--- src/rtl/nonce_sched.sv ---
// Nonce block scheduler: deals 2^BLK_BITS-nonce blocks round-robin to idle cores, arbitrates found nonces into
// the result FIFO (found->fifo_wr 1 cycle, grants stall while fifo_full). NONCE_SCHED_STATS_EN adds block/result counters.
module nonce_sched #(
  parameter int NCORES   = 4,
  parameter int NONCE_W  = 32,
  parameter int BLK_BITS = 20
) (
  input  logic                      clk,
  input  logic                      rst,
  input  logic                      job_load,
  input  logic                      receiving,
  input  logic [NCORES-1:0]         core_busy,
  output logic [NCORES-1:0]         core_start,
  output logic [NONCE_W-1:0]        core_base,
  output logic                      core_abort,
  input  logic [NCORES-1:0]         core_found,
  input  logic [NCORES*NONCE_W-1:0] core_nonce,
  output logic [NCORES-1:0]         core_ack,
  input  logic                      fifo_full,
  output logic                      fifo_wr,
  output logic [NONCE_W-1:0]        fifo_data,
  output logic                      running,
  output logic                      exhausted
`ifdef NONCE_SCHED_STATS_EN
  ,
  output logic [31:0]               blocks_sent,
  output logic [31:0]               results_sent
`endif
);

  localparam int PW = (NCORES > 1) ? $clog2(NCORES) : 1;
  localparam logic [NONCE_W:0] BLK_INC = (NONCE_W+1)'(1) << BLK_BITS;

  typedef enum logic [2:0] {S_IDLE, S_ABORT, S_DISPATCH, S_DRAIN, S_DONE} state_t;

  state_t               state, state_nx;
  logic [NONCE_W-1:0]   next_base;
  logic [PW-1:0]        disp_ptr, res_ptr;
  logic [NCORES-1:0]    pend, pend_age;
  logic [PW:0]          disp_pick, res_pick;
  logic [NONCE_W:0]     base_sum;
  logic [PW-1:0]        start_idx, grant_idx;
  logic                 do_start, do_grant, grant_wr, drain_done;

  // Returns {valid, index} of the first set request at or after ptr, wrapping.
  function automatic logic [PW:0] rr_pick(input logic [NCORES-1:0] req, input logic [PW-1:0] ptr);
    logic [PW:0] pick;
    int          j;
    pick = '0;
    for (int k = NCORES - 1; k >= 0; k--) begin
      j = (int'(ptr) + k) % NCORES;
      if (req[j[PW-1:0]]) pick = {1'b1, j[PW-1:0]};
    end
    return pick;
  endfunction

  assign disp_pick = rr_pick(~core_busy & ~pend, disp_ptr);
  assign res_pick  = rr_pick(core_found & ~core_ack, res_ptr);
  assign base_sum  = {1'b0, next_base} + BLK_INC;
  assign start_idx = disp_pick[PW-1:0];
  assign grant_idx = res_pick[PW-1:0];

  always_comb begin
    state_nx   = state;
    do_start   = 1'b0;
    do_grant   = 1'b0;
    grant_wr   = 1'b0;
    drain_done = 1'b0;
    case (state)
      S_ABORT: begin
        if (core_busy == '0 && core_found == '0) state_nx = S_DISPATCH;
      end
      S_DISPATCH: begin
        if (!receiving && disp_pick[PW]) begin
          do_start = 1'b1;
          if (base_sum[NONCE_W]) state_nx = S_DRAIN;
        end
      end
      S_DRAIN: begin
        // pend keeps the final block's core from being mistaken for idle before it reports busy
        if (core_busy == '0 && core_found == '0 && !fifo_wr && pend == '0) begin
          state_nx   = S_DONE;
          drain_done = 1'b1;
        end
      end
      default: ;
    endcase
    if (res_pick[PW]) begin
      if (state == S_ABORT) begin
        do_grant = 1'b1;
      end else if (!fifo_full) begin
        do_grant = 1'b1;
        grant_wr = 1'b1;
      end
    end
    if (job_load) begin
      state_nx   = S_ABORT;
      do_start   = 1'b0;
      do_grant   = 1'b0;
      grant_wr   = 1'b0;
      drain_done = 1'b0;
    end
  end

  always_ff @(posedge clk or negedge rst) begin
    if (!rst) begin
      state      <= S_IDLE;
      next_base  <= '0;
      disp_ptr   <= '0;
      res_ptr    <= '0;
      pend       <= '0;
      pend_age   <= '0;
      core_start <= '0;
      core_base  <= '0;
      core_abort <= 1'b0;
      core_ack   <= '0;
      fifo_wr    <= 1'b0;
      fifo_data  <= '0;
      running    <= 1'b0;
      exhausted  <= 1'b0;
    end else begin
      state      <= state_nx;
      running    <= (state_nx == S_DISPATCH) || (state_nx == S_DRAIN);
      core_abort <= job_load;
      core_start <= do_start ? (NCORES'(1) << start_idx) : '0;
      core_ack   <= do_grant ? (NCORES'(1) << grant_idx) : '0;
      fifo_wr    <= grant_wr;
      if (grant_wr) begin
        fifo_data <= core_nonce[grant_idx*NONCE_W +: NONCE_W];
        res_ptr   <= PW'((int'(grant_idx) + 1) % NCORES);
      end
      if (drain_done) exhausted <= 1'b1;
      // a pending core is released once it reports busy, or after two cycles regardless
      pend     <= pend & ~core_busy & ~pend_age;
      pend_age <= pend & ~core_busy & ~pend_age;
      if (do_start) begin
        pend[start_idx] <= 1'b1;
        core_base       <= next_base;
        next_base       <= base_sum[NONCE_W-1:0];
        disp_ptr        <= PW'((int'(start_idx) + 1) % NCORES);
      end
      if (job_load) begin
        next_base <= '0;
        exhausted <= 1'b0;
        disp_ptr  <= '0;
        pend      <= '0;
        pend_age  <= '0;
      end
    end
  end

`ifdef NONCE_SCHED_STATS_EN
  always_ff @(posedge clk or negedge rst) begin
    if (!rst) begin
      blocks_sent  <= '0;
      results_sent <= '0;
    end else if (job_load) begin
      blocks_sent  <= '0;
      results_sent <= '0;
    end else begin
      if (core_start != '0 && blocks_sent != '1) blocks_sent <= blocks_sent + 32'd1;
      if (fifo_wr && results_sent != '1) results_sent <= results_sent + 32'd1;
    end
  end
`endif

endmodule

--- config.mk ---
export PLATFORM = asap7
export DESIGN_NAME = nonce_sched
export DESIGN_NICKNAME = d
export VERILOG_FILES = /design/src/rtl/nonce_sched.sv
export SDC_FILE = /design/constraint.sdc
export NUM_CORES = 1
export LEC_CHECK = 0
export BUFFER_PORTS_ARGS = -buffer_cell BUFx2_ASAP7_75t_R
export CAP_MARGIN = 30
export CORE_MARGIN = 0.75
export CORE_UTILIZATION = 45
export CORNER = BC
export DETAILED_ROUTE_END_ITERATION = 10
export GPL_TIMING_DRIVEN = 0
export PLACE_DENSITY = 0.78
export REMOVE_ABC_BUFFERS = 1
export SLEW_MARGIN = 20
export SYNTH_ARGS = -nofsm -noshare
export SYNTH_HDL_FRONTEND = slang
export SYNTH_SLANG_ARGS = --single-unit
--- constraint.sdc ---
# times in ps, capacitances in fF
create_clock -name clk -period 418 [get_ports clk]
set_input_delay 0 -clock clk [delete_from_list [all_inputs] [get_ports clk]]
set_output_delay 0 -clock clk [all_outputs]
set_load 10 [all_outputs]
; Word level (Yosys, flattened, before mapping)
; Cells that the tools add are included.
[word_totals]
reg_bits = 123
latchBits = 0
ramBits = 0
mem_bits_ro = 0
inputBits = 141
out_inout_bits = 76
elab_cells = 119
n_memories = 0
[op_classes]
n_addsub = 9
mul = 0
div_mod_pow = 0
magnitude_cmp = 10
eq_ne = 5
shifts = 3
muxes = 56
n_bitwise = 9
n_reduce_logical = 13
[op_table]
columns = operator, count
row1 = variable part select 128 x 8 -> 32 bit, 1
row2 = two-way mux 32 bit, 2
row3 = two-way mux 3 bit, 13
row4 = "adder 32 x 21 -> 33 bit, second input constant", 1
row5 = "< comparator 2 x 3 -> 1 bit, second input constant", 9
row6 = two-way mux 1 bit, 24
row7 = two-way mux 4 bit, 5
row8 = bitwise AND 4 bit, 4
row9 = binary-select mux 1 bit (select 2 bit), 8
row10 = inverter 4 bit, 4
row11 = "== test 3 x 2 -> 1 bit, second input constant", 4
row12 = logical NOT 4 bit, 3
row13 = one-hot mux 3 bit (3 select lines), 1
row14 = "adder 2 x 1 -> 2 bit, second input constant", 4
row15 = "adder 2 bit, second input constant", 4
row16 = "left shift 1 x 2 -> 4 bit, first input constant", 2
row17 = logical AND 1 bit, 5
row18 = two-way mux 2 bit, 2
row19 = OR 4 bit, 1
row20 = nonzero test 2 bit, 2
row21 = "== test 3 x 1 -> 1 bit, second input constant", 1
row22 = demux 1 bit (select 2 bit), 1
row23 = ">= comparator 2 x 1 -> 1 bit, second input constant", 1
row24 = logical NOT 1 bit, 2
row25 = logical OR 1 bit, 1

; Logic depth before layout (Yosys ltp)
[depth]
ltp_word = 15
ltp_mapped = 8
depth_no_buf = 6

; Worst setup path after synthesis
; No wires, ideal clock.
[synth_path]
path_type = register -> register
startpoint = register next_base[21]
endpoint = register next_base[30]
setup_ps = 14.6
t_arrival_ps = 194.8
required_time_ps = 403.4
path_slack_ps = 208.5
path_stages_with_launch = 6
path_buffers = 0
synth_period_minus_slack_ps = 209.5
cell_sequence = DFFASRHQNx1 OR3x1 OR4x1 OR4x1 XOR2x2 AND2x2
[synth_between]
elab_chain_cells = 3
[synth_lines]
columns = element, line
row1 = from (decl), 37  ; logic [NONCE_W-1:0] next_base;
row2 = from (signal assigned), 139  ; next_base <= base_sum[NONCE_W-1:0];
row3 = adder 32 x 21 -> 33 bit, 59  ; assign base_sum = {1'b0, next_base} + BLK_INC;
row4 = two-way mux 32 bit, 136  ; if (do_start) begin
row5 = two-way mux 32 bit, 142  ; if (job_load) begin
; Every way passes these cells. The select of a mux whose other input is x is not followed.
; A chain may end at the register's enable or synchronous reset.

; Final worst setup path
[layout_path]
startpoint = register core_ack[2]
endpoint = register fifo_data[12]
[layout_between]
elab_chain_cells = 10
word_cells_on_any_way = 17
classes_between = shift (1) / mux (14) / bitwise (2)
[layout_lines]
columns = element, line
row1 = from (decl), 18  ; output logic [NCORES-1:0] core_ack,
row2 = from (signal assigned), 126  ; core_ack <= do_grant ? (NCORES'(1) << grant_idx) : '0;
row3 = inverter 4 bit *, 58  ; assign res_pick = rr_pick(core_found & ~core_ack, res_ptr);
row4 = bitwise AND 4 bit *, 58
row5 = binary-select mux 1 bit (select 2 bit), 52  ; if (req[j[PW-1:0]]) pick = {1'b1, j[PW-1:0]};
row6 = two-way mux 1 bit (implied by the code), 52
row7 = two-way mux 3 bit (3 in series), 52
row8 = two-way mux 3 bit *, 52
row9 = "parallel branches: the longest is 2 deep, another holds variable part select 128 x 8 -> 32 bit", --
row10 = to (signal assigned), 129  ; fifo_data <= core_nonce[grant_idx*NONCE_W +: NONCE_W];
row11 = to (decl), 21  ; output logic [NONCE_W-1:0] fifo_data,
; Every way passes the cells marked *. The select of a mux whose other input is x is not followed.

==> flow_summary_export.csv <==
group,metric,value,unit
outcome,run_status,"finished clean",
yosys,synth_top_cells_by_area,"DFFASRHQNx1 (47%), OA22x2 (7.1%), AO221x1 (6.9%), AO22x1 (6.4%), INVx1 (5.0%)",
detailed_routing,antenna_left,0,
detailed_routing,wl,2020,um
sta,relSlewSlack,0.463,
hold_path,hold_path.startpoint,"core_found[2]",
cts,clk_pin_slew,20,ps
yosys,synth_top_area_cell,"DFFASRHQNx1",
yosys,syn_area_per_cell,0.147,um2
critical_path,worstPathRequired,452,ps
cells_and_area,fill_cells,619,
place,post-dp-hpwl,1190,um
yosys,ys_warn_count,1,
power_and_ir_drop,vdd_drop_max,2610,uV
detailed_routing,vias_per_cell,6.65,
critical_path,startpoint_type,"flip-flop",
cts,cts_root_buf,"BUFx4",
detailed_routing,wl_per_cell,1.95,um
cts,tritoncts,"done",
cts,cts_made_buffers,9,
power_and_ir_drop,leakage,51.4,nW
detailed_routing,num_vias,6880,
cts,clock_sinks,83,
critical_path,crit_path_max_incr_delay,69,ps
hold_path,hp-class,"primary input to flip-flop",
critical_path,reg2reg_from,"core_ack[2]",
sta,hold_viol,0,
cells_and_area,antenna_cells,0,
critical_path,crit_family,"compound AO/OA/AOI/OAI gates",
sta,tightest_slew,172,ps
detailed_routing,drc,0,
cells_and_area,fin_util,0.699,
global_route,gr-usage-all-layers,0.118,
yosys,synthDistinctLibCells,40,
global_route,grt_pass1_wl,2950,um
yosys,synth_area,67.7,um2
cells_and_area,multi_input_area,29.0,um2
sta,slew_viol_final,0,
detailed_routing,dr.pass1.iters,4,
sta,setup_viol,0,
power_and_ir_drop,p_total,0.772,mW
floorplan,core-area,148,um2
sta,period_share,0.726,
detailed_routing,drtIter0Drc,177,
sta,fin_worst_skew,3.15,ps
critical_path,crit_chain,"NAND2x2 -> AO21x1 -> AO22x1 -> AO21x1 -> AO221x1 -> BUFx2 -> OA22x2 -> BUFx2",
yosys,synth-simple-area-share,0.148,
floorplan,ios,217,
critical_path,critPathKind,"flip-flop to flip-flop",
critical_path,cp_slowest_cell,"AO21x1",
critical_path,timing.critical_path.from,"core_ack[2]",
cells_and_area,drive_gt1_frac,0.546,
floorplan,initial_core_util,0.456,
global_route,grt-ovfl-total,0,
floorplan,fp-row-count,45,
sta,fin_crit,303,ps
flow_run,maxCapViolCount,0,
cts,cts_resized,0,
global_route,first_global_vias,6306,
detailed_routing,wl_m4,332,um
floorplan,dieArea,189,um2
critical_path,cp_num_buf_inv,2,
cts,insertion_delay,48,ps
cells_and_area,syn2layout_area_growth,53.2,%
sta,fmax,3.29,GHz
detailed_routing,wl_m2,591,um
yosys,yosysSeqAreaShare,0.465,
yosys,ys_ff_latch,83,
yosys,synthXorXnorAreaFrac,0.00711,
cells_and_area,fin_cells,1035,
place,finalWeightedCongestion,0.599,
cts,ctsHoldBuffers,166,
sta,setup_tns,0,ps
yosys,synth-compound-area-share,0.273,
cells_and_area,register_area,31.5,um2
floorplan,dieWidth,13.8,um
cts,postCtsSetupRepairBufs,0,
critical_path,cp_max_fo,33,
critical_path,worstPathArrival,338,ps
critical_path,end_kind,"flip-flop",
global_route,grt_max_degree,36,
sta,worst_hold_slack,1.91,ps
detailed_routing,route.m3.wl,1000,um
cts,cts_max_level,3,
yosys,synth-adder-area-share,0,
floorplan,fp.dieH,13.8,um
yosys,syn_inst,460,
place,dp.cells,804,
power_and_ir_drop,p_per_area,7450,nW/um2
sta,rsz0062_at_grt,"false",
place,portBuffers,196,
cells_and_area,nets,1082,
yosys,synth_top_area_frac,0.465,
yosys,synth_comb_area_leader,"compound AO/OA/AOI/OAI gates",
cts,clock_path_buffers,2,
==> state kept, by name, indices dropped and copies added (netlist names) <==
| name | flops |
|---|---|
| core_start | 4 |
| exhausted | 1 |
| core_abort | 1 |
| fifo_wr | 1 |
| fifo_data | 32 |
| disp_ptr | 2 |
| core_ack | 4 |
| next_base | 12 |
| pend | 4 |
| running | 1 |
| core_base | 12 |
| res_ptr | 2 |
| pend_age | 4 |
| state | 3 |
==> stage by stage <==
| stage | setup slack (ps) | cell area (um2) |
|---|---|---|
| after global placement | 141 | 85.5 |
| after floorplan | 166 | 68.6 |
| after detailed placement | 139 | 86.1 |
| after CTS | 127 | 100 |
| final | 115 | 104 |
| after global routing | 114 | 104 |
==> power by group <==
part           internal [mW]  switching [mW]  total [mW]
Sequential             0.223          0.0116       0.235
Clock                 0.0983           0.104       0.202
Combinational          0.138           0.197       0.335
Total                  0.460           0.313       0.772
==> layout by cell type (no fill, tap or decap), drive strengths merged, types with 10 or more instances in the layout <==
cell / instances
INV: 83
OR4: 10
BUF: 426
TIELO: 20
OA21: 15
NAND2: 28
AND4: 10
AND3: 20
OA22: 33
AO221: 32
TIEHI: 83
DFFASRHQN: 83
OR3: 10
AND2: 10
AO22: 33
==> area by class of cell <==
class                      count  share of cell area
sequential                    83               0.304
timing repair buffer         414               0.296
multi-input combinational    250               0.280
tie                          103              0.0435
inverter                      80              0.0345
tap                           90              0.0253
clock buffer                  12              0.0150
clock inverter                 3             0.00225
==> worst reg2reg max path: stages (launching register included) <==
cell and delay (ps):
DFFASRHQNx1 61, NAND2x2 26, AO21x1 16, AO22x1 17, AO21x1 69, AO221x1 57
BUFx2 15, OA22x2 16, BUFx2 13
==> kinds of logic after synthesis <==
family,count (synthesis)
flip-flops,83
buffers and inverters,125
AO/OA/AOI/OAI,141
other,2
AND/OR/NAND/NOR,106
XOR/XNOR,3
==> worst paths after layout <==
| path | endpoint | slack (ps) | cells after the start |
|---|---|---|---|
| hold / removal | res_ptr[1] | 2 | 5 |
| min in group asynchronous | next_base[25] | 9 | 6 |
| hold reg to reg | pend_age[2] | 41 | 1 |
| setup / recovery | fifo_data[12] | 115 | 8 |
| max in group asynchronous | fifo_data[29] | 369 | 7 |
| setup reg to reg | fifo_data[12] | 115 | 8 |
==> synth_stat cells <==
master,count
TIEHIx1,1
OR3x1,10
INVx1,77
XOR2x2,2
INVx3,2
AO21x1,8
AO221x1,32
OR4x1,7
TIELOx1,1
AND4x1,10
OA211x2,3
INVx2,1
BUFx2,36
NAND2x2,3
NOR2x1,4
AND3x1,17
AOI211x1,1
OAI21x1,3
NOR3x1,1
AO22x1,33
OR4x2,3
OA33x2,1
AO21x2,1
OR2x2,8
BUFx4f,1
AOI22x1,2
BUFx3,7
DFFASRHQNx1,83
BUFx6f,1
OA21x2,15
AND5x1,1
AND2x2,10
AOI21x1,4
AO32x1,5
OA22x2,33
OR2x4,1
XNOR2x2,1
AND3x2,3
NAND2x1,25
OR5x1,3
==> per-layer routing <==
layer | track usage | vias to the layer above | share of wire
M5 | 0.0381 | 0 | 0.043
M6 | 0 | 0 | 0
M1 | - | 2487 | -
M4 | 0.0593 | 122 | 0.16
M3 | 0.235 | 775 | 0.50
M2 | 0.248 | 3496 | 0.29
M7 | 0 | - | 0
Power figures use the tool's default switching activity.
